**src/rtl/pc_fetch_pkg.sv**
```systemverilog
// pc_fetch_pkg: FSM state type and default program-counter width shared by the fetch logic.
package pc_fetch_pkg;
    localparam int PC_W = 12;
    typedef enum logic [1:0] {IDLE, RUN, HALTED} state_t;
endpackage

```
**src/rtl/pc_fetch.sv**
```systemverilog
// pc_fetch: program-counter sequencer with start/stall/branch/halt control and a saturating RUN-cycle counter.
module pc_fetch
    import pc_fetch_pkg::*;
#(
    parameter int D        = PC_W,
    parameter int START_PC = 0,
    parameter int CNT_W    = 16
) (
    input  logic             clk,
    input  logic             reset,
    input  logic             start,
    input  logic             stall,
    input  logic             branch_taken,
    input  logic [D-1:0]     target,
    input  logic             halt,
    output logic [D-1:0]     prog_counter,
    output logic             fetch_en,
    output logic             done,
    output logic [CNT_W-1:0] cycle_count
);
    state_t           state, state_n;
    logic [D-1:0]     pc_n;
    logic [CNT_W-1:0] cnt_n;
    logic [D-1:0]     branch_pc;

    // Offset is sign-extended one bit past D; truncation back to D gives the silent wrap.
    assign branch_pc = D'({1'b0, prog_counter} + {target[D-1], target});
    assign fetch_en  = state == RUN;
    assign done      = state == HALTED;

    always_ff @(posedge clk or posedge reset) begin
        if (reset) begin
            state        <= IDLE;
            prog_counter <= '0;
            cycle_count  <= '0;
        end else begin
            state        <= state_n;
            prog_counter <= pc_n;
            cycle_count  <= cnt_n;
        end
    end

    always_comb begin
        state_n = state;
        pc_n    = prog_counter;
        cnt_n   = cycle_count;
        if (state == IDLE && start) begin
            state_n = RUN;
            pc_n    = D'(START_PC);
            cnt_n   = '0;
        end else if (state == RUN) begin
            cnt_n = &cycle_count ? cycle_count : cycle_count + CNT_W'(1);
            if (!stall && halt)
                state_n = HALTED;
            else if (!stall)
                pc_n = branch_taken ? branch_pc : prog_counter + D'(1);
        end else if (state == HALTED) begin
            state_n = IDLE;
        end
    end
endmodule
```
**config.mk**
```make
export PLATFORM = ihp-sg13g2
export DESIGN_NAME = pc_fetch
export DESIGN_NICKNAME = d
export VERILOG_FILES = /design/src/rtl/pc_fetch_pkg.sv /design/src/rtl/pc_fetch.sv
export SDC_FILE = /design/constraint.sdc
export NUM_CORES = 1
export LEC_CHECK = 0
export ABC_AREA = 1
export BUFFER_PORTS_ARGS = -buffer_cell sg13g2_buf_2
export CAP_MARGIN = 20
export CELL_PAD_IN_SITES_DETAIL_PLACEMENT = 1
export CELL_PAD_IN_SITES_GLOBAL_PLACEMENT = 1
export CORE_AREA = 20 20 123 95
export CTS_CLUSTER_DIAMETER = 100
export CTS_CLUSTER_SIZE = 6
export DETAILED_ROUTE_END_ITERATION = 8
export DIE_AREA = 0 0 143 115
export HOLD_SLACK_MARGIN = 0.05
export PLACE_DENSITY = 0.87
export SLEW_MARGIN = 20
export SYNTH_ARGS = -nofsm -noshare
export SYNTH_HDL_FRONTEND = slang
export SYNTH_SLANG_ARGS = --single-unit
```
**constraint.sdc**
```tcl
create_clock -name clk -period 2.9 [get_ports clk]
set_input_delay 0.29 -clock clk [delete_from_list [all_inputs] [get_ports clk]]
set_output_delay 0.29 -clock clk [all_outputs]
set_load 0.05 [all_outputs]
```
# [Yosys cells after proc, flatten, opt, wreduce, memory -nomap -nowiden]
# Index checks and enable logic that the tools add are counted.
[classes] n_addsub=3 multipliers=0 n_div=0 order_cmp=0 n_eq_ne=6 n_shift=0 muxes=12 bitwise=0 reduce_logical=10
[op_table] cell="$mux W12" count=5
[op_table] cell="$mux W16" count=3
[op_table] cell="$add A16 B1 Y16 const B" count=1
[op_table] cell="$reduce_and A16 Y1" count=1
[op_table] cell="$add A12 B1 Y12 const B" count=1
[op_table] cell="$add A12 B12 Y12" count=1
[op_table] cell="$mux W2" count=4
[op_table] cell="$ne A2 B2 Y1 const B" count=2
[op_table] cell="$reduce_and A2 Y1" count=2
[op_table] cell="$ne A3 B1 Y1 const B" count=1
[op_table] cell="$reduce_and A3 Y1" count=1
[op_table] cell="$reduce_bool A3 Y1" count=1
[op_table] cell="$eq A2 B1 Y1 const B" count=1
[op_table] cell="$eq A2 B2 Y1 const B" count=1
[op_table] cell="$logic_and A1 B1 Y1" count=2
[op_table] cell="$logic_not A2 Y1" count=1
[op_table] cell="$ne A2 B1 Y1 const B" count=1
[op_table] cell="$reduce_bool A2 Y1" count=1
[op_table] cell="$logic_not A1 Y1" count=1
[word_totals] reg_bits=30 latchBits=0 mem_bits_rw=0 mem_bits_ro=0 out_inout_bits=30 wordCells=34 n_memories=0

# [Longest topological paths before layout]
# Gate-level depths: netlist (run 1).
[logic_depth] word_depth=6 ltp_mapped=20

# [Least setup slack after synthesis (run 1)]
# OpenSTA, ideal clock, no wires.
[synth_path] path_kind="register -> register" startpoint="register cycle_count[1]" endpoint="register cycle_count[2]" setup_time_ns=0.124 t_arrival_ns=1.700 required_time_ns=2.776 setup_slack_ns=1.076 path_stages_with_launch=18 path_buffers=0 synth_period_minus_slack_ns=1.824 cell_sequence="dfrbpq_1 -> nand3_1 -> nor2b_2 -> nand4_1 -> nor2_1 -> nand3_1 -> nand2b_1 -> nand2b_1 -> nor2b_2 -> nand3_1 -> inv_2 -> a21oi_2 -> nand2_1 -> inv_2 -> nand2_2 -> inv_1 -> nor2_1 -> nor3_1"
[synth_between] elab_chain_len=4 word_cells_on_any_way=7 cone_classes="add/sub: 1; eq/ne: 1; mux: 3; reduce/logical: 2"
[synth_lines] item="start, declared" line="pc_fetch.sv:19" source="output logic [CNT_W-1:0] cycle_count"
[synth_lines] item="start signal, assigned" line="pc_fetch.sv:39" source="cycle_count <= cnt_n;"
[synth_lines] item="$add A16 B1 Y16" line="pc_fetch.sv:52" source="cnt_n = &cycle_count ? cycle_count : cycle_count + CNT_W'(1);"
[synth_lines] item="$mux W16" line="pc_fetch.sv:52"
[synth_lines] item="$mux W16" line="pc_fetch.sv:51" source="end else if (state == RUN) begin"
[synth_lines] item="$mux W16" line="pc_fetch.sv:47" source="if (state == IDLE && start) begin"
# Parallel ways exist; a longest one is shown, timed or not. The select of a mux whose other input is x is not followed.
# A chain may end at the register's enable or synchronous reset.

# [Worst setup path in the final report (run 1)]
[layout_path] startpoint="register cycle_count[2]" endpoint="register cycle_count[13]"
# The elaborated chain is that of the path after synthesis.

==> results.yml, run 1 <==
pwr:
  power_density_mw_per_mm2: 419.8
  irDropWorstVdd_mv: 2.381
  report.power.total_mw: 1.571
  p_leak_nw: 214.0
placement:
  placed_area_mm2: 0.003602
  gp_congestion: 0.5150
  dp_hpwl_um: 5550
  port_buffers: 47
  post-place-ws_ns: 0.9404
  dp_cells: 290
clocking:
  cts.clk_slew.worst_paths_ns: 0.04
  numCtsBuffers: 9
  clk_latency_ns: 0.22
  cts_sinks: 30
  cts_setup_buffers: 0
  post_cts_resized: 0
  cts_buffer_depth: 2
  root_buffer: "buf_4"
  htree_levels: 3
  postCtsHoldBufs: 0
  cts_tree: "built"
floorplanning:
  tap_cells: 0
  num_rows: 19
  pin_count: 48
  die-area_mm2: 0.01645
  core_area_mm2: 0.007377
  die_h_um: 115
  die_w_um: 143
  initial_core_util_pct: 42.65
logic_synthesis:
  synth_flop_cell: "dfrbpq_1"
  netlist_top_cells_count: "nand2_1 (46), inv_1 (36), dfrbpq_1 (30), o21ai_1 (24), nor2_1 (23)"
  synthTopCellsByArea: "dfrbpq_1 (47%), nand2_1 (11%), o21ai_1 (6.9%)"
  synth_top_cell_by_area: "dfrbpq_1"
  synth.yosys.seq_area_share_pct: 46.71
  ys_seq_elements: 30
  yosysMostFrequentCell: "nand2_1"
  yosysTopAreaCellShare_pct: 46.71
  avgSynthCellArea_um2: 13.22
  syn_area_mm2: 0.003146
  syn-num-nets: 256
  ys_types: 22
  synthCells: 238
  synth_warnings: 1
grt:
  grt_pass1_vias: 1768
  antenna_found_initial: 0
  grt.overflow.total: 0
  grt_use_total_pct: 5.996
  grt_max_degree: 9
  grt_pass1_wl_um: 10840
critical_path:
  reg2reg_slack_ns: 1.03
  rr_startpoint: "cycle_count[2]$_DFFE_PP0P_"
  crit_type: "reg -> reg"
  rr_worst_depth: 16
  crit_required_ns: 2.99
  reg2reg_to: "cycle_count[13]$_DFFE_PP0P_"
  cp-start-kind: "register"
  critPathMaxFanout: 5
  critPathLaunch: "cycle_count[2]$_DFFE_PP0P_"
  end_kind: "register"
  cp-endpoint: "cycle_count[13]$_DFFE_PP0P_"
  cp.arrival_ns: 1.96
route:
  drt_iter0_markers: 57
  num_vias: 1678
  ant_nets: 0
  drcViolationCount: 0
  drt-vias-per-instance: 5.575
  wl_per_cell_um: 22.57
  routed_wl_um: 6793
  drtPass1Iterations: 4
final_layout:
  layout.cells.non_filler: 301
  finalNetCount: 319
  final_area_mm2: 0.003743
  drive_gt1_share_pct: 21.26
  fin_util_pct: 50.74
  syn2layout_area_growth_pct: 18.97
  n_antenna_cell: 0
timing:
  fin_crit_sh_pct: 64.43
  hold_viol_final: 0
  slew_viol_final: 0
  skew_ns: 0.005333
  drv_fanout: 0
  tns_ns: 0
  slew_headroom_pct: 87.38
  setup_viol: 0
  fmax_mhz: 535.2
  tightest_slew_ns: 0.3164
  worst_slack_ns: 1.031
  rsz0062_at_grt: "no"
  fin_crit_ns: 1.869
  holdWs_ns: 0.2966
status:
  status: "completed"
job:
  drv_cap: 0
min_path:
  hp-class: "reg -> reg"
-- state kept, by name, indices dropped and copies added (netlist names) --
| register | count |
|---|---|
| cycle_count | 16 |
| prog_counter | 12 |
| state | 2 |
-- cell usage in the layout (no fill, tap or decap) --
cell type,count
nor2b_1,5
inv_2,3
buf_2,47
nand4_1,1
buf_4,9
nand3_1,21
a21oi_2,1
dfrbpq_1,30
a21o_1,1
nor2_1,23
nand2b_1,5
nor2b_2,2
nor3_1,13
xnor2_1,3
nand2_1,46
xor2_1,1
o21ai_1,24
nand2_2,1
nand3b_1,1
inv_1,38
a21oi_1,18
buf_1,7
inv_4,1
-- worst max-delay path, cell delays in order (launching register included) --
cell and delay [ns]:
dfrbpq_1 0.22, nand3_1 0.12, nor2b_2 0.09, nand4_1 0.19
nor2_1 0.10, nand3_1 0.16, nand2b_1 0.12, nand2b_1 0.09
nor2b_2 0.07, nand3_1 0.09, inv_2 0.05, a21oi_2 0.11
nand2_1 0.10, nor2_1 0.05, inv_1 0.04, nand2_1 0.06
a21oi_1 0.07
-- cell type report --
class | count | area, um^2
Timing Repair Buffer | 54 | 477.2
Multi-Input combinational cell | 166 | 1426
Inverter | 40 | 228.6
Clock buffer | 9 | 130.6
Clock inverter | 2 | 10.89
Sequential cell | 30 | 1470
Fill cell | 546 | 3634
-- where the power goes --
group / switching (mW) / internal, mW
Sequential: 0.0632 / 0.715
Clock: 0.0975 / 0.115
Combinational: 0.407 / 0.173
-- cell families after synthesis --
kind of cell           count (synthesis)  synth area share (%)
flip-flops                            30                 46.71
AND/OR/NAND/NOR                      118                 30.51
AO/OA/AOI/OAI                         44                 12.98
buffers and inverters                 42                 7.958
XOR/XNOR                               4                 1.845
-- routing by layer --
layer | track usage (%) | wire length, um | vias to the layer above | share of wire (%)
Metal1 | - | - | 918 | -
Metal2 | 15.00 | 3709 | 756 | 55
Metal3 | 9.680 | 3078 | 4 | 45
Metal4 | 0 | 5 | 0 | 0.074
Metal5 | 0 | 0 | - | 0
-- worst min-delay path by stage --
| stage | cells after the start | end | slack (ns) | start |
|---|---|---|---|---|
| 2_1_floorplan | 2 | state[0]$_DFFE_PP0P_ | 0.28 | state[0]$_DFFE_PP0P_ |
| 3_3_place_gp | 2 | cycle_count[12]$_DFFE_PP0P_ | 0.29 | cycle_count[12]$_DFFE_PP0P_ |
| 3_5_place_dp | 2 | cycle_count[12]$_DFFE_PP0P_ | 0.29 | cycle_count[12]$_DFFE_PP0P_ |
| 4_1_cts | 2 | cycle_count[12]$_DFFE_PP0P_ | 0.30 | cycle_count[12]$_DFFE_PP0P_ |
| 5_1_grt | 2 | cycle_count[9]$_DFFE_PP0P_ | 0.32 | cycle_count[9]$_DFFE_PP0P_ |
| 6_report | 2 | cycle_count[12]$_DFFE_PP0P_ | 0.30 | cycle_count[12]$_DFFE_PP0P_ |
Power figures use the tool's default switching activity.
==> inputs of run 2 (changes only) <==
--- a/config.mk
+++ b/config.mk
@@ -10,13 +10,13 @@
 export CAP_MARGIN = 20
 export CELL_PAD_IN_SITES_DETAIL_PLACEMENT = 1
 export CELL_PAD_IN_SITES_GLOBAL_PLACEMENT = 1
-export CORE_AREA = 20 20 123 95
+export CORE_AREA = 20 20 128 99
 export CTS_CLUSTER_DIAMETER = 100
 export CTS_CLUSTER_SIZE = 6
 export DETAILED_ROUTE_END_ITERATION = 8
-export DIE_AREA = 0 0 143 115
+export DIE_AREA = 0 0 148 119
 export HOLD_SLACK_MARGIN = 0.05
-export PLACE_DENSITY = 0.87
+export PLACE_DENSITY = 0.79
 export SLEW_MARGIN = 20
 export SYNTH_ARGS = -nofsm -noshare
 export SYNTH_HDL_FRONTEND = slang
==> constraint.sdc (replaced) <==
create_clock -name clk -period 1.8 [get_ports clk]
set_input_delay 0.18 -clock clk [delete_from_list [all_inputs] [get_ports clk]]
set_output_delay 0.18 -clock clk [all_outputs]
set_load 0.05 [all_outputs]
==> results.yml, run 2 (synthesis gave the netlist of run 1 again) <==
status:
  status: "completed"
critical_path:
  critPathLaunch: "cycle_count[2]$_DFFE_PP0P_"
  reg2reg_slack_ns: 0.15
  cp_slowest_cell: "dfrbpq_2"
  reg2reg_to: "cycle_count[5]$_DFFE_PP0P_"
  cpPeakStageDelay_ns: 0.19
  crit_required_ns: 1.88
  cp_common_cell: "nand3_1"
  rr_worst_depth: 15
  cp-start-kind: "register"
  path_cells: "nand3_1 > nor2b_2 > nand4_1 > nor2_1 > nand3_1 > nand2b_1 > nand2b_1 > nor2b_2 > nand3_1 > inv_2 > a21oi_2 > inv_4 > nor3_2 > o21ai_1 > a21oi_1"
  rr_startpoint: "cycle_count[2]$_DFFE_PP0P_"
  cp.arrival_ns: 1.74
  critPathMaxFanout: 8
  crit_type: "reg -> reg"
  cp-endpoint: "cycle_count[5]$_DFFE_PP0P_"
  end_kind: "register"
floorplanning:
  die_w_um: 148
  pin_count: 48
  core_area_mm2: 0.008129
  die_h_um: 119
  initial_core_util_pct: 38.71
  die-area_mm2: 0.01761
  num_rows: 20
  tap_cells: 0
pwr:
  p_leak_nw: 241.2
  report.power.total_mw: 2.647
  irDropWorstVdd_mv: 6.826
  power_density_mw_per_mm2: 665.5
timing:
  setup_viol: 0
  slew_viol_final: 0
  tns_ns: 0
  tightest_slew_ns: 0.3810
  skew_ns: 0.01082
  fin_crit_sh_pct: 91.84
  drv_fanout: 0
  hold_viol_final: 0
  slew_headroom_pct: 84.80
  fmax_mhz: 604.9
  rsz0062_at_grt: "yes"
  holdWs_ns: 0.2199
  fin_crit_ns: 1.653
  worst_slack_ns: 0.1469
grt:
  grt_use_total_pct: 5.603
  grt_max_degree: 9
  grt.overflow.total: 0
  grt_pass1_wl_um: 11190
  antenna_found_initial: 0
  grt_pass1_vias: 1857
placement:
  gp_congestion: 0.4887
  placed_area_mm2: 0.003649
  dp_cells: 296
  dp_hpwl_um: 5662
  port_buffers: 47
  post-place-ws_ns: 0.02591
final_layout:
  final_common_cell: "buf_2"
  most-common-layout-cells: "buf_2 (47), nand2_1 (39), inv_1 (37)"
  drive_gt1_share_pct: 24.62
  layout.cells.non_filler: 325
  top_regs: "cycle_count: 16 flops, prog_counter: 12 flops, state: 2 flops"
  n_antenna_cell: 0
  fill_cells: 625
  final_area_mm2: 0.003977
  finalNetCount: 338
  top_register: "cycle_count"
  largest_register_ffs: 16
  syn2layout_area_growth_pct: 26.41
  fin_util_pct: 48.93
clocking:
  root_buffer: "buf_4"
  cts.clk_slew.worst_paths_ns: 0.05
  cts_buffer_depth: 2
  cts_sinks: 30
  htree_levels: 3
  cts_tree: "built"
  numCtsBuffers: 9
  clk_latency_ns: 0.22
  postCtsHoldBufs: 0
job:
  drv_cap: 0
route:
  drtPass1Iterations: 4
  wl_per_cell_um: 21.97
  num_vias: 1749
  drt_iter0_markers: 78
  routed_wl_um: 7139
  drt-vias-per-instance: 5.382
  ant_nets: 0
  drcViolationCount: 0
min_path:
  min_from: "halt"
  hp-class: "in -> reg"
[run 2: changes by cell type in the layout (fill, tap and decap cells not counted), sizes merged]
cell | before | now
buf | 63 | 87
[run 2: worst max-delay path: cells and delay by family, from the launching register on]
family	cells	cell delay [ns]
AOI/OAI and AO/OA	3	0.27
DFF	1	0.19
buffers and inverters	2	0.13
and+or+nand+nor	10	0.93
[run 2: where the power goes]
part	internal, mW	switching (mW)	total, mW
sequential	1.16	0.0889	1.25
combinational	0.310	0.695	1.00
clock	0.217	0.178	0.395
total	1.68	0.962	2.65
[run 2: worst min path at each step]
stage,cells past startpoint,end
after detailed placement,2,cycle_count[9]$_DFFE_PP0P_
after global routing,4,state[0]$_DFFE_PP0P_
final,4,state[0]$_DFFE_PP0P_
after CTS,4,state[0]$_DFFE_PP0P_
after floorplan,2,state[0]$_DFFE_PP0P_
after global placement,2,cycle_count[9]$_DFFE_PP0P_
[run 2: routing by layer]
layer | up-vias | GRT usage, % | routed length [um]
Metal5 | - | 0 | 0
Metal3 | 8 | 9.178 | 3204
Metal2 | 785 | 13.79 | 3918
Metal4 | 0 | 0.02677 | 15
Metal1 | 956 | - | -
[run 2: cell type report]
| type | instances | area, um^2 | area share, % |
|---|---|---|---|
| clock buffer | 14 | 166.9 | 4.197 |
| clock inverter | 2 | 10.89 | 0.2737 |
| inverter | 40 | 230.4 | 5.794 |
| multi-input combinational | 166 | 1477 | 37.14 |
| sequential | 30 | 1477 | 37.14 |
| timing repair buffer | 73 | 615.1 | 15.47 |
[run 2: what timing repair did]
action | CTS | global route
resized for setup | 0 | 14
hold endpoints to repair | 0 | 0
endpoints found under the setup margin | 0 | 16
setup buffers | 0 | 13
==> inputs of run 3 (changes only) <==
--- a/config.mk
+++ b/config.mk
@@ -16,7 +16,7 @@
 export DETAILED_ROUTE_END_ITERATION = 8
 export DIE_AREA = 0 0 148 119
 export HOLD_SLACK_MARGIN = 0.05
-export PLACE_DENSITY = 0.79
+export PLACE_DENSITY_LB_ADDON = 0.1
 export SLEW_MARGIN = 20
 export SYNTH_ARGS = -nofsm -noshare
 export SYNTH_HDL_FRONTEND = slang
==> results.yml, run 3 (synthesis gave the netlist of run 1 again) <==
status:
  status: "completed"
route:
  dr_wl_metal3_um: 3584
  metal4_length_um: 7
  drcViolationCount: 0
  drt_iter0_markers: 47
  num_vias: 1738
  routed_wl_um: 7158
  drtPass1Iterations: 4
  ant_nets: 0
  metal2_length_um: 3567
  wl_per_cell_um: 22.44
  drt-vias-per-instance: 5.448
critical_path:
  crit_required_ns: 1.91
  cp_common_cell: "nand2_1"
  reg2reg_slack_ns: 0.15
  rr_worst_depth: 18
  path_buf_inv: 0
  path_cells: "nand2_1 > o21ai_1 > nand2_1 > nand2_1 > nand2_1 > nand2_1 > nand2_1 > nand3_1 > nand3_1 > nand2_2 > nand2_2 > nand2_1 > nand3_1 > nand2_2 > nand2_1 > nand2_1 > nand3_1 > nand2_1"
  reg2reg_to: "prog_counter[11]$_DFFE_PP0P_"
  critPathMaxFanout: 3
  end_kind: "register"
  cp.arrival_ns: 1.76
  cp_slowest_cell: "dfrbpq_1"
  crit_type: "reg -> reg"
  cp-start-kind: "register"
  critPathTopFamily: "simple AND/OR/NAND/NOR gates"
  rr_startpoint: "prog_counter[0]$_DFFE_PP0P_"
  cpPeakStageDelay_ns: 0.20
job:
  drv_cap: 0
timing:
  tightest_slew_ns: 0.2621
  slew_viol_final: 0
  fin_crit_sh_pct: 91.68
  drv_fanout: 0
  skew_ns: 0.004794
  hold_viol_final: 0
  fmax_mhz: 606.0
  fin_crit_ns: 1.650
  setup_viol: 0
  slew_headroom_pct: 89.55
grt:
  grt_max_degree: 9
  grt_use_total_pct: 5.804
  grt_pass1_wl_um: 11380
  grt.overflow.total: 0
  antenna_found_initial: 0
  grt_pass1_vias: 1933
final_layout:
  most-common-layout-cells: "buf_2 (47), nand2_1 (42), inv_1 (38)"
  final_area_mm2: 0.003914
  syn2layout_area_growth_pct: 24.39
  layout.cells.non_filler: 319
  largest_register_ffs: 16
  fill_cells: 618
  n_antenna_cell: 0
  top_regs: "cycle_count: 16 flops, prog_counter: 12 flops, state: 2 flops"
  final_common_cell: "buf_2"
  fin_util_pct: 48.15
  finalNetCount: 333
  top_register: "cycle_count"
  drive_gt1_share_pct: 23.51
clocking:
  root_buffer: "buf_4"
  cts_buffer_depth: 2
  cts.clk_slew.worst_paths_ns: 0.04
  clk_latency_ns: 0.22
  cts_sinks: 30
  cts_tree: "built"
  htree_levels: 3
  numCtsBuffers: 9
pwr:
  report.power.total_mw: 2.609
  p_leak_nw: 249.8
  power_density_mw_per_mm2: 666.7
  irDropWorstVdd_mv: 8.302
placement:
  dp_hpwl_um: 5710
  placed_area_mm2: 0.003656
  dp_cells: 297
  gp_congestion: 0.5010
  port_buffers: 47
min_path:
  hp-class: "in -> reg"
  holdPathEnd: "state[0]$_DFFE_PP0P_"
  whs_path_depth: 4
  min_from: "halt"
floorplanning:
  initial_core_util_pct: 38.71
  core_area_mm2: 0.008129
  tap_cells: 0
  die_h_um: 119
  die-area_mm2: 0.01761
  die_w_um: 148
  pin_count: 48
  num_rows: 20
## run 3: final cells by class
cell class	instances	area, um^2	share of cell area [%]
timing repair buffer	68	578.8	14.79
multi-input combinational	166	1459	37.27
clock buffer	13	159.7	4.080
clock inverter	2	10.89	0.2782
inverter	40	228.6	5.841
sequential	30	1477	37.74
## run 3: metrics by stage
stage | setup TNS [ns] | worst slack (ns) | hold WS, ns
after floorplan | 0 | 0.004755 | 0.2788
after global placement | 0 | 0.06705 | 0.2897
after detailed placement | -0.01674 | -0.01674 | 0.2903
after CTS | 0 | 0.1411 | 0.2062
after global routing | -0.2130 | -0.07080 | 0.2198
final | 0 | 0.1497 | 0.2172
## run 3: layer usage
| layer | share of wire, % | vias to the layer above | GRT usage (%) |
|---|---|---|---|
| Metal5 | 0 | - | 0 |
| Metal1 | - | 949 | - |
| Metal3 | 50 | 6 | 11.12 |
| Metal4 | 0.098 | 0 | 0 |
| Metal2 | 50 | 783 | 12.16 |
## run 3: worst max-delay path by stage
stage | from | to | slack (ns) | cells after the start
after detailed placement | branch_taken | prog_counter[11]$_DFFE_PP0P_ | -0.02 | 19
after global routing | prog_counter[0]$_DFFE_PP0P_ | prog_counter[10]$_DFFE_PP0P_ | -0.07 | 18
after floorplan | cycle_count[0]$_DFFE_PP0P_ | cycle_count[2]$_DFFE_PP0P_ | 0.005 | 17
after CTS | prog_counter[1]$_DFFE_PP0P_ | prog_counter[11]$_DFFE_PP0P_ | 0.14 | 18
final | prog_counter[0]$_DFFE_PP0P_ | prog_counter[11]$_DFFE_PP0P_ | 0.15 | 18
after global placement | branch_taken | prog_counter[11]$_DFFE_PP0P_ | 0.07 | 19
## run 3: repair_timing
item | 4_1_cts | 5_1_grt
resized for setup | 0 | 9
hold buffers | 0 | 0
endpoints found under the hold margin | 0 | 0
setup buffers | 0 | 7
setup endpoints to repair | 0 | 13
## run 3: tightest hold or removal path, delay by kind of cell
family | cells | cell delay [ns]
buffers and inverters | 1 | 0.06
and+or+nand+nor | 2 | 0.08
AOI/OAI and AO/OA | 1 | 0.06
## run 3: power by group
part / internal, mW / switching [mW]
combinational: 0.298 / 0.673
sequential: 1.16 / 0.0961
clock: 0.211 / 0.174
total: 1.67 / 0.943
